[src/rtl/issue_scoreboard_pkg.sv]
// Shared types and widths for the issue scoreboard: register-address width,
// the default sequence-number width and the decode allocation request payload.
package issue_scoreboard_pkg;

  localparam int unsigned SEQ_NUM_BITS_DEF = 5;
  localparam int unsigned REG_ADDR_BITS    = 5;
  localparam int unsigned NUM_REGS         = 1 << REG_ADDR_BITS;

  typedef logic [REG_ADDR_BITS-1:0] t_reg_addr;

  typedef struct packed {
    t_reg_addr rs1;
    t_reg_addr rs2;
    logic      rs1_en;
    logic      rs2_en;
    t_reg_addr waddr;
    logic      wen;
  } t_sb_alloc;

  // A register operand only matters when enabled and not x0.
  function automatic logic reg_used(input t_reg_addr addr, input logic en);
    return en && (addr != '0);
  endfunction

endpackage

[src/rtl/issue_scoreboard_if.sv]
// Decode/writeback-facing bundle of the issue scoreboard.
// master = decode/writeback side, slave = scoreboard.
interface issue_scoreboard_if
  import issue_scoreboard_pkg::*;
#(
  parameter int unsigned p_seq_num_bits = SEQ_NUM_BITS_DEF
) ();

  logic                      alloc_val;
  logic                      alloc_rdy;
  t_reg_addr                 alloc_rs1;
  t_reg_addr                 alloc_rs2;
  logic                      alloc_rs1_en;
  logic                      alloc_rs2_en;
  t_reg_addr                 alloc_waddr;
  logic                      alloc_wen;
  logic [p_seq_num_bits-1:0] alloc_seq_num;
  logic                      complete_val;
  logic [p_seq_num_bits-1:0] complete_seq_num;
  t_reg_addr                 complete_waddr;
  logic                      complete_wen;
  logic                      empty;

  modport master (
    output alloc_val, alloc_rs1, alloc_rs2, alloc_rs1_en, alloc_rs2_en,
           alloc_waddr, alloc_wen,
           complete_val, complete_seq_num, complete_waddr, complete_wen,
    input  alloc_rdy, alloc_seq_num, empty
  );

  modport slave (
    input  alloc_val, alloc_rs1, alloc_rs2, alloc_rs1_en, alloc_rs2_en,
           alloc_waddr, alloc_wen,
           complete_val, complete_seq_num, complete_waddr, complete_wen,
    output alloc_rdy, alloc_seq_num, empty
  );

endinterface

[src/rtl/issue_scoreboard_seq_num_ring.sv]
// In-order sequence-number ring: allocates at tail, marks completions done,
// and retires at most one done head entry per cycle.
module seq_num_ring #(
  parameter int unsigned p_seq_num_bits = 5
) (
  input  logic                      clk,
  input  logic                      rst,
  input  logic                      alloc,
  input  logic                      complete_val,
  input  logic [p_seq_num_bits-1:0] complete_seq_num,
  output logic                      complete_ok,
  output logic                      full,
  output logic                      empty,
  output logic [p_seq_num_bits-1:0] tail
);

  localparam int unsigned DEPTH    = 1 << p_seq_num_bits;
  localparam int unsigned CNT_BITS = p_seq_num_bits + 1;

  logic [DEPTH-1:0]          in_flight;
  logic [DEPTH-1:0]          done;
  logic [p_seq_num_bits-1:0] head;
  logic [p_seq_num_bits-1:0] tail_q;
  logic [CNT_BITS-1:0]       count;
  logic                      retire;

  assign complete_ok = complete_val && in_flight[complete_seq_num];
  assign retire      = in_flight[head] && done[head];
  assign full        = (count == CNT_BITS'(DEPTH));
  assign empty       = (count == '0);
  assign tail        = tail_q;

  // Retire is applied last so it wins over a duplicate completion of the head.
  always_ff @(posedge clk) begin
    if (rst) begin
      in_flight <= '0;
      done      <= '0;
      head      <= '0;
      tail_q    <= '0;
      count     <= '0;
    end else begin
      if (alloc) begin
        in_flight[tail_q] <= 1'b1;
        done[tail_q]      <= 1'b0;
        tail_q            <= tail_q + p_seq_num_bits'(1);
      end
      if (complete_ok) begin
        done[complete_seq_num] <= 1'b1;
      end
      if (retire) begin
        in_flight[head] <= 1'b0;
        done[head]      <= 1'b0;
        head            <= head + p_seq_num_bits'(1);
      end
      case ({alloc, retire})
        2'b10:   count <= count + CNT_BITS'(1);
        2'b01:   count <= count - CNT_BITS'(1);
        default: count <= count;
      endcase
    end
  end

`ifndef SYNTHESIS
  always_ff @(posedge clk) begin
    if (!rst && complete_val) begin
      assert (in_flight[complete_seq_num])
        else $error("seq_num_ring: completion of seq %0d which is not in flight", complete_seq_num);
    end
  end
`endif

endmodule

[src/rtl/issue_scoreboard.sv]
// Issue scoreboard: program-order seq allocation, per-register pending writer
// table and RAW/full issue gating. Optional ISSUE_SCOREBOARD_BYPASS_EN lets a
// same-cycle completion unblock its dependent instruction.
module issue_scoreboard
  import issue_scoreboard_pkg::*;
#(
  parameter int unsigned p_seq_num_bits = SEQ_NUM_BITS_DEF
) (
  input logic               clk,
  input logic               rst,
  issue_scoreboard_if.slave sb
);

  t_sb_alloc                 req;
  logic [NUM_REGS-1:0]       pend;
  logic [p_seq_num_bits-1:0] writer [NUM_REGS];
  logic                      complete_ok;
  logic                      full;
  logic                      ring_empty;
  logic [p_seq_num_bits-1:0] tail;
  logic                      clr;
  logic                      set;
  logic                      fire;
  logic                      rs1_busy;
  logic                      rs2_busy;
  logic                      hazard;

  assign req = '{rs1:    sb.alloc_rs1,
                 rs2:    sb.alloc_rs2,
                 rs1_en: sb.alloc_rs1_en,
                 rs2_en: sb.alloc_rs2_en,
                 waddr:  sb.alloc_waddr,
                 wen:    sb.alloc_wen};

  seq_num_ring #(.p_seq_num_bits(p_seq_num_bits)) u_ring (
    .clk              (clk),
    .rst              (rst),
    .alloc            (fire),
    .complete_val     (sb.complete_val),
    .complete_seq_num (sb.complete_seq_num),
    .complete_ok      (complete_ok),
    .full             (full),
    .empty            (ring_empty),
    .tail             (tail)
  );

  // Only the newest writer of a register may clear its pending bit.
  assign clr = complete_ok && sb.complete_wen && pend[sb.complete_waddr]
               && (writer[sb.complete_waddr] == sb.complete_seq_num);

  always_comb begin
    rs1_busy = reg_used(req.rs1, req.rs1_en) && pend[req.rs1];
    rs2_busy = reg_used(req.rs2, req.rs2_en) && pend[req.rs2];
`ifdef ISSUE_SCOREBOARD_BYPASS_EN
    if (clr && (sb.complete_waddr == req.rs1)) rs1_busy = 1'b0;
    if (clr && (sb.complete_waddr == req.rs2)) rs2_busy = 1'b0;
`endif
    hazard = rs1_busy || rs2_busy;
  end

  assign sb.alloc_rdy     = !full && !hazard;
  assign sb.alloc_seq_num = tail;
  assign sb.empty         = ring_empty;

  assign fire = sb.alloc_val && sb.alloc_rdy;
  assign set  = fire && reg_used(req.waddr, req.wen);

  // Allocation is applied after the clear so a new writer wins a same-register race.
  always_ff @(posedge clk) begin
    if (rst) begin
      pend <= '0;
      for (int i = 0; i < int'(NUM_REGS); i++) begin
        writer[i] <= '0;
      end
    end else begin
      if (clr) begin
        pend[sb.complete_waddr] <= 1'b0;
      end
      if (set) begin
        pend[req.waddr]   <= 1'b1;
        writer[req.waddr] <= tail;
      end
    end
  end

endmodule

[src/flat_wrapper.sv]
// flat-port wrapper written by rule: the top's interface ports become plain ports
module issue_scoreboard_flat import issue_scoreboard_pkg::*;
#(
  parameter int unsigned p_seq_num_bits = SEQ_NUM_BITS_DEF
)
  (clk, rst, sb_alloc_val, sb_alloc_rs1, sb_alloc_rs2, sb_alloc_rs1_en, sb_alloc_rs2_en, sb_alloc_waddr, sb_alloc_wen, sb_complete_val, sb_complete_seq_num, sb_complete_waddr, sb_complete_wen, sb_alloc_rdy, sb_alloc_seq_num, sb_empty);
  issue_scoreboard_if #(.p_seq_num_bits(p_seq_num_bits)) sb_i ();
  input logic clk;
  input logic rst;
  input wire logic [$bits(sb_i.alloc_val)-1:0] sb_alloc_val;
  input wire logic [$bits(sb_i.alloc_rs1)-1:0] sb_alloc_rs1;
  input wire logic [$bits(sb_i.alloc_rs2)-1:0] sb_alloc_rs2;
  input wire logic [$bits(sb_i.alloc_rs1_en)-1:0] sb_alloc_rs1_en;
  input wire logic [$bits(sb_i.alloc_rs2_en)-1:0] sb_alloc_rs2_en;
  input wire logic [$bits(sb_i.alloc_waddr)-1:0] sb_alloc_waddr;
  input wire logic [$bits(sb_i.alloc_wen)-1:0] sb_alloc_wen;
  input wire logic [$bits(sb_i.complete_val)-1:0] sb_complete_val;
  input wire logic [$bits(sb_i.complete_seq_num)-1:0] sb_complete_seq_num;
  input wire logic [$bits(sb_i.complete_waddr)-1:0] sb_complete_waddr;
  input wire logic [$bits(sb_i.complete_wen)-1:0] sb_complete_wen;
  output wire logic [$bits(sb_i.alloc_rdy)-1:0] sb_alloc_rdy;
  output wire logic [$bits(sb_i.alloc_seq_num)-1:0] sb_alloc_seq_num;
  output wire logic [$bits(sb_i.empty)-1:0] sb_empty;
  assign sb_i.alloc_val = sb_alloc_val;
  assign sb_i.alloc_rs1 = sb_alloc_rs1;
  assign sb_i.alloc_rs2 = sb_alloc_rs2;
  assign sb_i.alloc_rs1_en = sb_alloc_rs1_en;
  assign sb_i.alloc_rs2_en = sb_alloc_rs2_en;
  assign sb_i.alloc_waddr = sb_alloc_waddr;
  assign sb_i.alloc_wen = sb_alloc_wen;
  assign sb_i.complete_val = sb_complete_val;
  assign sb_i.complete_seq_num = sb_complete_seq_num;
  assign sb_i.complete_waddr = sb_complete_waddr;
  assign sb_i.complete_wen = sb_complete_wen;
  assign sb_alloc_rdy = sb_i.alloc_rdy;
  assign sb_alloc_seq_num = sb_i.alloc_seq_num;
  assign sb_empty = sb_i.empty;
  issue_scoreboard #(.p_seq_num_bits(p_seq_num_bits)) u_core (.clk(clk), .rst(rst), .sb(sb_i));
endmodule
[config.mk]
export PLATFORM = ihp-sg13g2
export DESIGN_NAME = issue_scoreboard_flat
export DESIGN_NICKNAME = d
export VERILOG_FILES = /design/src/rtl/issue_scoreboard_pkg.sv /design/src/rtl/issue_scoreboard_if.sv /design/src/rtl/issue_scoreboard_seq_num_ring.sv /design/src/rtl/issue_scoreboard.sv /design/src/flat_wrapper.sv
export SDC_FILE = /design/constraint.sdc
export NUM_CORES = 1
export LEC_CHECK = 0
export ABC_AREA = 0
export BUFFER_PORTS_ARGS = -buffer_cell sg13g2_buf_2
export CAP_MARGIN = 20
export CORE_ASPECT_RATIO = 0.7
export CORE_MARGIN = 25
export CORE_UTILIZATION = 30
export CTS_CLUSTER_SIZE = 8
export DETAILED_ROUTE_END_ITERATION = 10
export PLACE_DENSITY_LB_ADDON = 0.2
export SLEW_MARGIN = 10
export SYNTH_ARGS = -nofsm -noshare
export SYNTH_HDL_FRONTEND = slang
export SYNTH_SLANG_ARGS = --single-unit
[constraint.sdc]
create_clock -name clk -period 3 [get_ports clk]
set_input_delay 0.45 -clock clk [delete_from_list [all_inputs] [get_ports clk]]
set_output_delay 0.45 -clock clk [all_outputs]
set_load 0.01 [all_outputs]
==> flow_summary.ini, run 1 <==
[worst_setup_path]
worst-setup-path-type = input pin to flop
path_cells = buf_2 > mux4_1 > mux4_1 > nand3_1 > nand4_1 > nor2_2 > nand3b_1 > buf_4 > nor2_2 > inv_1 > a21oi_1
slowest_stage = nand3b_1
crit_required_ns = 3.15
crit_arrival_ns = 2.58
crit_fanout = 7
crit_path_start_kind = input pin
rrSetupSlack_ns = 0.61
worst_setup_path_end_kind = flop
slowest_delay_ns = 0.38

[timing]
drv_fanout = 0
fin_setup_tns_ns = 0
hold_viol = 0
holdWs_ns = 0.268
worstMarginPinSlew_ns = 0.678
finalCritPeriodShare_pct = 81.0
setup_ws_ns = 0.569
rsz0062_at_grt = false
skew_ns = 0.0132
report.final.slew_viol_count = 0
fmax_mhz = 411
max_slew_margin_pct = 73.0
period_needed_ns = 2.43
finalSetupViolations = 0

[global_route]
grt_overflow = 0
grt_usage_pct = 7.32
antenna_found_initial = 0
grt_max_degree = 9
grt_pass1_vias = 14000
grt_pass1_wl_mm = 108

[synth]
synth_flop_cell = dfrbpq_1
synth_seq_cells = 267
ys_types = 33
syn-cell-area_sq_mm = 0.0285
ys_warn_count = 1
netlist_instances = 1730
avgSynthCellArea_sq_um = 16.5
yosysSeqAreaShare_pct = 45.9

[clock_network]
cts.sinks = 267
cts_tree = done
cts.reportedPaths.clkPinSlew_ns = 0.03
cts_buffers = 43
cts-resized-gates = 0
hold_buffers = 0
clock_latency_ns = 0.28
ctsHtreeMaxLevel = 3
post-cts-setup-buffer-count = 0
clk_path_buf_depth = 3
cts-root-buf = buf_16

[detailed_routing]
wl_per_cell_microns = 35.1
vias = 13100
detail-route-antenna-nets = 0
routed_wirelength_mm = 73.3
avgViaCountPerCell = 6.28
drc = 0
drt_pre_antenna_iters = 4
initialDrtViolationCount = 597

[run]
cap_violations = 0

[layout]
fin_nets = 2115
antenna_cells = 0
stdcell_area_sq_mm = 0.0328
area.growth.synth_to_final_pct = 15.0
final_cell_mix = 267 x dfrbpq_1, 267 x tiehi, 236 x a21oi_1
fillers = 5982
drive_gt1_share_pct = 7.09

[pwr]
p_leak_nw = 3910
p_per_area_mw_per_mm2 = 274
ir_drop_uv = 5380

[die]
core_sq_mm = 0.0931
initial_core_util_pct = 30.6
dieArea_sq_mm = 0.129
ios = 40
fp.dieW_microns = 418
taps = 0
rows = 67
die_y_microns = 308

[place]
place_area_sq_mm = 0.0305
place_ws_ns = 0.251
gp_congestion = 0.492
io_buffers = 39
hpwlAfterDp_mm = 57.2

[run_status]
outcome = completed

[hold_path]
holdCritPathClass = flop to flop
## sequential cells by signal (all words and copies together), names as in the netlist
signal / cells
u_core.pend: 32
u_core.u_ring.count: 6
u_core.writer: 155
u_core.u_ring.tail: 5
u_core.u_ring.done: 32
u_core.u_ring.in_flight: 32
u_core.u_ring.head: 5
## kinds of logic (layout without fill, tap and decap cells)
family | after synthesis | after routing | synth area share (%)
buffers and inverters | 257 | 348 | 7.75
AOI/OAI and AO/OA | 514 | 514 | 17.1
DFF | 267 | 267 | 45.9
other | 1 | 267 | 0.0255
muxes | 119 | 119 | 11.7
and+or+nand+nor | 555 | 555 | 16.7
xor gates and xnor gates | 17 | 17 | 0.866
## path summary, 6_finish.rpt
check,cells past startpoint,start,end
max,11,sb_alloc_rs2[2],u_core.pend[5]
min,2,u_core.pend[0],u_core.pend[0]
max reg2reg,10,u_core.u_ring.head[0],u_core.u_ring.in_flight[4]
min reg2reg,2,u_core.pend[0],u_core.pend[0]
## per-layer routing
layer / global-route usage (%) / wire length (microns)
Metal3: 14.6 / 40400
Metal5: 0 / 0
Metal2: 14.5 / 32300
Metal4: 0 / 521
## where the power goes
| part | internal, mW | switching (mW) | total (mW) |
|---|---|---|---|
| clock network | 2.42 | 1.23 | 3.66 |
| registers | 4.84 | 0.0114 | 4.85 |
| logic | 0.172 | 0.285 | 0.457 |
## area by class of cell
class	instances	area, sq um	area share, %
repair buffers	244	1980	6.05
clock buffers	50	2270	6.92
multi-input cells	1205	13200	40.3
tie cells	267	1940	5.91
flip-flops and latches	267	13100	39.9
inverters	54	294	0.897
## synthesized netlist by cell type, types with 14 or more instances
library cell / number / area, sq um
dfrbpq_1: 267 / 13100
a21oi_1: 236 / 2140
nand2_1: 235 / 1710
o21ai_1: 198 / 1800
buf_1: 114 / 827
nor2b_1: 73 / 662
mux2_1: 60 / 1090
mux4_1: 59 / 2250
a22oi_1: 57 / 618
nand3_1: 57 / 517
inv_1: 54 / 294
buf_2: 51 / 463
nor2_1: 49 / 356
and2_1: 32 / 290
buf_4: 30 / 435
nor2_2: 29 / 316
nand2b_1: 16 / 145
nor3_1: 15 / 136
a221oi_1: 14 / 203
## worst max-delay path, delay by kind of cell
kind                   cells  cell delay (ns)
AOI/OAI and AO/OA          1             0.08
muxes                      2             0.48
and+or+nand+nor            5             1.03
buffers and inverters      3             0.54
## through the flow
stage | instances | utilization, % | power (mW)
final | 2087 | 35.2 | 8.97
after detailed placement | 2037 | 32.8 | 5.34
after global placement | 2037 | 32.8 | 5.34
after global routing | 2087 | 35.2 | 9.17
after CTS | 2087 | 35.2 | 8.99
after floorplan | 1996 | - | 5.22
(Power assumes the default switching activity.)
==> run 2, diff against run 1 <==
ABC_AREA = 1   (was 0)
clock period = 2 ns   (was 3 ns; I/O delays follow)
==> run 2 against run 1 <==
  * The flow now finishes with violations (negative setup slack)
  * Clock-buffer cell count unchanged
  * Critical path type unchanged
  * Clock power increased by 49%
  * Sequential cell count unchanged
  * Clock skew decreased by 0.0014 ns
  * Power increased by 50%
  * Sequential power increased by 50%
==> flow_summary.ini, run 2 <==
[run_status]
outcome = finished, violations left
violations = negative setup slack

[global_route]
grt_pass1_wl_mm = 108
antenna_found_initial = 0
grt_usage_pct = 7.93
grt_max_degree = 9
grt_overflow = 0
grt_pass1_vias = 14600

[timing]
rsz0062_at_grt = true
report.final.slew_viol_count = 0
setup_ws_ns = -0.00290
hold_viol = 0
skew_ns = 0.0118
drv_fanout = 0
finalCritPeriodShare_pct = 100
holdWs_ns = 0.260
worstMarginPinSlew_ns = 0.452
fmax_mhz = 499
max_slew_margin_pct = 82.0
period_needed_ns = 2.00
finalSetupViolations = 1

[layout]
drive_gt1_share_pct = 18.0
antenna_cells = 0
final_cells = 2416
mostFrequentLayoutCell = nand2_1
final_cell_mix = 308 x nand2_1, 267 x tiehi, 254 x buf_1
fin_nets = 2444
area.growth.synth_to_final_pct = 30.9
post-route-util_pct = 40.1
largest_reg_flops = 155
stdcell_area_sq_mm = 0.0341
fillers = 5434
largest_register = u_core.writer

[synth]
yosys-top-cells-area = dfrbpq_1 50%, nand2_1 9.7%, o21ai_1 7.7%, a22oi_1 7.2%, a21oi_1 4.8%
synth_comb_area_leader = compound AO/OA/AOI/OAI gates
ys_warn_count = 1
ys_types = 35
avgSynthCellArea_sq_um = 14.6
synth_flop_cell = dfrbpq_1
yosysTopAreaCell = dfrbpq_1
synth_simple_gate_area_share_pct = 20.6
yosysMostFrequentCell = nand2_1
synth_compound_area_share_pct = 20.9
synth_seq_cells = 267
synth_top_area_share_pct = 50.3
synth.area.mux_share_pct = 0.0697
yosysSeqAreaShare_pct = 50.3
netlist_instances = 1782
syn-cell-area_sq_mm = 0.0260
synthXorXnorAreaFrac_pct = 0.446
synth_common_cells = 349 x nand2_1, 267 x dfrbpq_1, 221 x o21ai_1, 175 x inv_1, 173 x a22oi_1

[worst_setup_path]
crit_path_start_kind = input pin
critPathLaunch = sb_alloc_rs2[2]
crit_arrival_ns = 2.14
worst-setup-path-type = input pin to flop
crit_fanout = 8
worst_setup_path_end_kind = flop
rrSetupSlack_ns = 0.03
slowest_stage = nand2_2
path_cells = buf_2 > buf_8 > nand2_1 > nand3_1 > nand2_1 > a21oi_2 > nand2_1 > nand3_1 > nand2_2 > nand2_1 > nand3_1 > buf_4 > inv_4 > nand2_2 > a21oi_2 > and2_2 > nand2_2 > buf_8 > nor2_2 > nand2_2 > buf_2 > o21ai_1
reg2reg_from = u_core.pend[24]
cp.buffers_inverters = 6
cp_top_family = simple AND/OR/NAND/NOR gates
crit_required_ns = 2.14
slowest_delay_ns = 0.16

[detailed_routing]
avgViaCountPerCell = 5.88
routed_wirelength_mm = 74.7
wl_per_cell_microns = 30.9
detail-route-antenna-nets = 0
vias = 14200
drc = 0
initialDrtViolationCount = 705
drt_pre_antenna_iters = 5

[place]
placedCellCount = 2305
gp_congestion = 0.511
io_buffers = 39
place_area_sq_mm = 0.0305
hpwlAfterDp_mm = 59.3

[die]
taps = 0
fp.dieW_microns = 402
rows = 64
core_sq_mm = 0.0850
ios = 40
initial_core_util_pct = 30.6
dieArea_sq_mm = 0.119
die_y_microns = 296

[hold_path]
holdCritPathClass = input pin to flop
hp-start = rst

[clock_network]
cts_buffers = 43
hold_buffers = 0
clk_path_buf_depth = 3
cts-root-buf = buf_16
cts.reportedPaths.clkPinSlew_ns = 0.03
cts.sinks = 267
ctsHtreeMaxLevel = 3
clock_latency_ns = 0.28
cts_tree = done

[run]
cap_violations = 0

[pwr]
ir_drop_uv = 22000
p_per_area_mw_per_mm2 = 395
p_leak_nw = 3340
==> run 2: changes by cell type after synthesis, sizes merged, moves of 44 or more <==
| cell | change |
|---|---|
| buf | -99 |
| mux2 | -59 |
| a22oi | +116 |
| inv | +128 |
| a21oi | -97 |
| nor2b | -47 |
| mux4 | -59 |
| nor2 | +44 |
| nand2 | +135 |
==> run 2: per-stage QoR <==
stage                     setup WS, ns  power, mW  TNS [ns]
after floorplan                 0.0955       7.70         0
after global placement          -0.413       8.00    -70.98
after detailed placement        -0.415       8.01    -73.19
after CTS                      -0.0142       13.4   -0.0142
after global routing            -0.120       13.8     -6.61
final                         -0.00290       13.5  -0.00290
==> run 2: logic make-up after synthesis <==
family / after synthesis
multiplexers: 1
other: 1
AND/OR/NAND/NOR: 664
AO/OA/AOI/OAI: 555
buffers and inverters: 286
flip-flops: 267
XOR/XNOR: 8
==> run 2: area by class of cell <==
type	count	area [sq um]	area share, %
Timing Repair Buffer	422	4190	12.3
Inverter	182	1100	3.22
Multi-Input combinational cell	1228	11400	33.6
Tie cell	267	1940	5.69
Clock buffer	50	2270	6.66
Sequential cell	267	13100	38.5
==> run 2: per-layer routing <==
metal / routed length [microns] / track usage [%] / part of all wire, % / vias up
Metal3: 40100 / 15.9 / 54 / 337
Metal2: 32100 / 15.5 / 43 / 6602
Metal4: 2220 / 0.0488 / 3.0 / 12
Metal1: - / - / - / 7248
Metal5: 273 / 0.0887 / 0.37 / -
==> run 2: final timing paths <==
check	cells past startpoint	to
min reg2reg	2	u_core.writer[27][3]
min	2	u_core.u_ring.head[4]
max	22	u_core.pend[11]
max reg2reg	20	u_core.pend[11]
==> run 2: where the power goes <==
part / internal, mW / switching (mW) / total (mW)
combinational: 0.239 / 0.481 / 0.721
sequential: 7.27 / 0.0153 / 7.29
clock: 3.63 / 1.82 / 5.46
==> run 2: worst reg2reg max path, stage delays in order, from the launching register on <==
cell and delay (ns):
dfrbpq_2 0.19, buf_1 0.08, o21ai_1 0.10, nand2_1 0.09, nand2_1 0.05, nand2b_1 0.06, nand3_1 0.05, nand2_2 0.07
nand2_1 0.05, nand3_1 0.09, buf_4 0.11, inv_4 0.03, nand2_2 0.08, a21oi_2 0.09, and2_2 0.14, nand2_2 0.06
buf_8 0.10, nor2_2 0.10, nand2_2 0.16, buf_2 0.12, o21ai_1 0.04
==> run 2: what timing repair did <==
action / in CTS / in global routing
pin swaps: 15 / 48
setup endpoints to repair: 173 / 257
cloned: 0 / 0
resized for setup: 80 / 107
setup buffers: 26 / 37
==> run 3, diff against run 2 <==
ABC_AREA = not set   (was 1)
==> run 3 against run 2 <==
  * The run still ends with negative setup slack unresolved
  * Wire length grew 2.5%
  * Die area up 8.1%
  * Sequential cell count unchanged
  * Via count shrank 3.6%
  * Clock skew fell by 0.0027 ns
  * Worst hold slack improved by 0.032 ns
  * Cell count shrank 5.9%
  * Sequential share of layout area is 1.9 points lower
  * Global-route usage fell by 0.30 points
  * Critical endpoint is now u_core.pend[2]
  * Largest power group unchanged
  * Highest routed layer unchanged
==> flow_summary.ini, run 3 (synthesized netlist as in run 1, its figures left out) <==
[worst_setup_path]
reg2reg_from = u_core.writer[15][0]
path_cells = buf_2 > buf_8 > buf_8 > inv_2 > buf_8 > o21ai_1 > o21ai_1 > nor4_2 > xor2_1 > nand4_1 > buf_4 > buf_1 > nor4_2 > o21ai_1
cp_top_family = buffers and inverters
crit_fanout = 7
worst_setup_path_end_kind = flop
worst-setup-path-type = input pin to flop
crit_path_start_kind = input pin
crit_required_ns = 2.16
slowest_stage = nand4_1
rrSetupSlack_ns = -0.08
r2r-end = u_core.pend[2]
cp.buffers_inverters = 7
worstSetupPathDepth = 14
r2r_cells = 10
crit_arrival_ns = 2.29
slowest_delay_ns = 0.23

[pwr]
combPwrFrac_pct = 6.2
p_leak_nw = 3790
switching_share_pct = 17.0
power.total_mw = 13.5
power_switching_mw = 2.30
clockPowerShare_pct = 39.9
ir_drop_uv = 5820
p_per_area_mw_per_mm2 = 378
p_int_mw = 11.2
seq_power_share_pct = 53.9

[layout]
drive_gt1_share_pct = 12.9
final_cells = 2274
final_cell_mix = 267 x tiehi, 263 x dfrbpq_1, 235 x nand2_1
area.growth.synth_to_final_pct = 25.1
mostFrequentLayoutCell = tiehi
fin_nets = 2301
post-route-util_pct = 38.3
antenna_cells = 0
largest_reg_flops = 155
largest_register = u_core.writer
stdcell_area_sq_mm = 0.0357

[detailed_routing]
detail-route-antenna-nets = 0
vias = 13700
avgViaCountPerCell = 6.02
drc = 0
drt_pre_antenna_iters = 5
wl_per_cell_microns = 33.7
routed_wirelength_mm = 76.6
initialDrtViolationCount = 618

[clock_network]
hold_buffers = 0
cts_tree = done
ctsHtreeMaxLevel = 3
cts.reportedPaths.clkPinSlew_ns = 0.03
clock_latency_ns = 0.28
clk_path_buf_depth = 3
cts.sinks = 267
cts-root-buf = buf_16
cts_buffers = 43

[place]
hpwlAfterDp_mm = 60.4
placedCellCount = 2203
place_area_sq_mm = 0.0329
io_buffers = 39
gp_congestion = 0.479

[global_route]
grt_overflow = 0
grt_usage_pct = 7.64
antenna_found_initial = 0
grt_use_metal2_pct = 14.7
grt_max_degree = 9
grtUsagemetal4_pct = 0
top_usage_layer = Metal3
grt_pass1_wl_mm = 112
grt_use_metal3_pct = 15.6
grt_pass1_vias = 14700

[die]
core_sq_mm = 0.0931
rows = 67
fp.dieW_microns = 418
dieArea_sq_mm = 0.129
initial_core_util_pct = 30.6
ios = 40
die_y_microns = 308
taps = 0

[timing]
setup_ws_ns = -0.125
finalSetupViolations = 30
period_needed_ns = 2.13
fin_setup_tns_ns = -1.17
rsz0062_at_grt = true
drv_fanout = 0
finalCritPeriodShare_pct = 106
report.final.slew_viol_count = 0
max_slew_margin_pct = 81.9
worstMarginPinSlew_ns = 0.455
skew_ns = 0.00915
hold_viol = 0
fmax_mhz = 470

[hold_path]
holdCritPathClass = flop to flop
hold_depth = 2
hp-start = u_core.u_ring.done[27]
holdPathEnd = u_core.u_ring.done[27]

[run]
cap_violations = 0

[run_status]
violations = negative setup slack
outcome = finished, violations left
[run 3: per-layer routing]
layer,part of all wire (%),routed length (microns)
Metal4,0.98,747
Metal5,0.056,43
Metal3,55,42400
Metal2,44,33400
[run 3: cell type report]
type | instances | area (sq um)
Inverter | 54 | 296
Clock inverter | 2 | 16.3
Fill cell | 5868 | 57400
Sequential cell | 267 | 13100
Timing Repair Buffer | 430 | 4850
Clock buffer | 49 | 2220
Multi-Input combinational cell | 1205 | 13300
Tie cell | 267 | 1940
[run 3: through the flow]
stage	hold WS [ns]	worst slack [ns]
2_1_floorplan	0.248	0.129
3_3_place_gp	0.277	-0.679
3_5_place_dp	0.285	-0.605
4_1_cts	0.294	-0.00711
5_1_grt	0.289	-0.117
6_report	0.293	-0.125
[run 3: worst max-delay path by stage]
stage                               startpoint              end  slack (ns)
after CTS                 sb_complete_waddr[0]   u_core.pend[2]      -0.007
after detailed placement  sb_complete_waddr[0]   u_core.pend[8]       -0.60
after floorplan           sb_complete_waddr[0]  u_core.pend[28]        0.13
after global placement    sb_complete_waddr[0]   u_core.pend[8]       -0.68
final                     sb_complete_waddr[1]   u_core.pend[2]       -0.13
after global routing      sb_complete_waddr[0]   u_core.pend[2]       -0.12
[run 3: power groups by stage]
stage	Combinational [mW]	Sequential (mW)	Clock (mW)
2_1_floorplan	0.495	7.33	0
3_3_place_gp	0.797	7.33	0
3_5_place_dp	0.798	7.34	0
4_1_cts	0.804	7.27	5.45
5_1_grt	0.902	7.27	5.66
6_report	0.837	7.28	5.39
[run 3: worst reg2reg max path, delay by kind of cell, from the launching register on]
family	cells	stage delay, ns
mux	1	0.22
simple gates	4	0.88
flops	1	0.18
xor+xnor	1	0.16
buf+inv	2	0.29
compound gates	2	0.24
[run 3: timing repair]
action,4_1_cts,5_1_grt
setup buffers,0,21
pin swaps,3,50
setup endpoints to repair,32,89
resized for setup,6,31
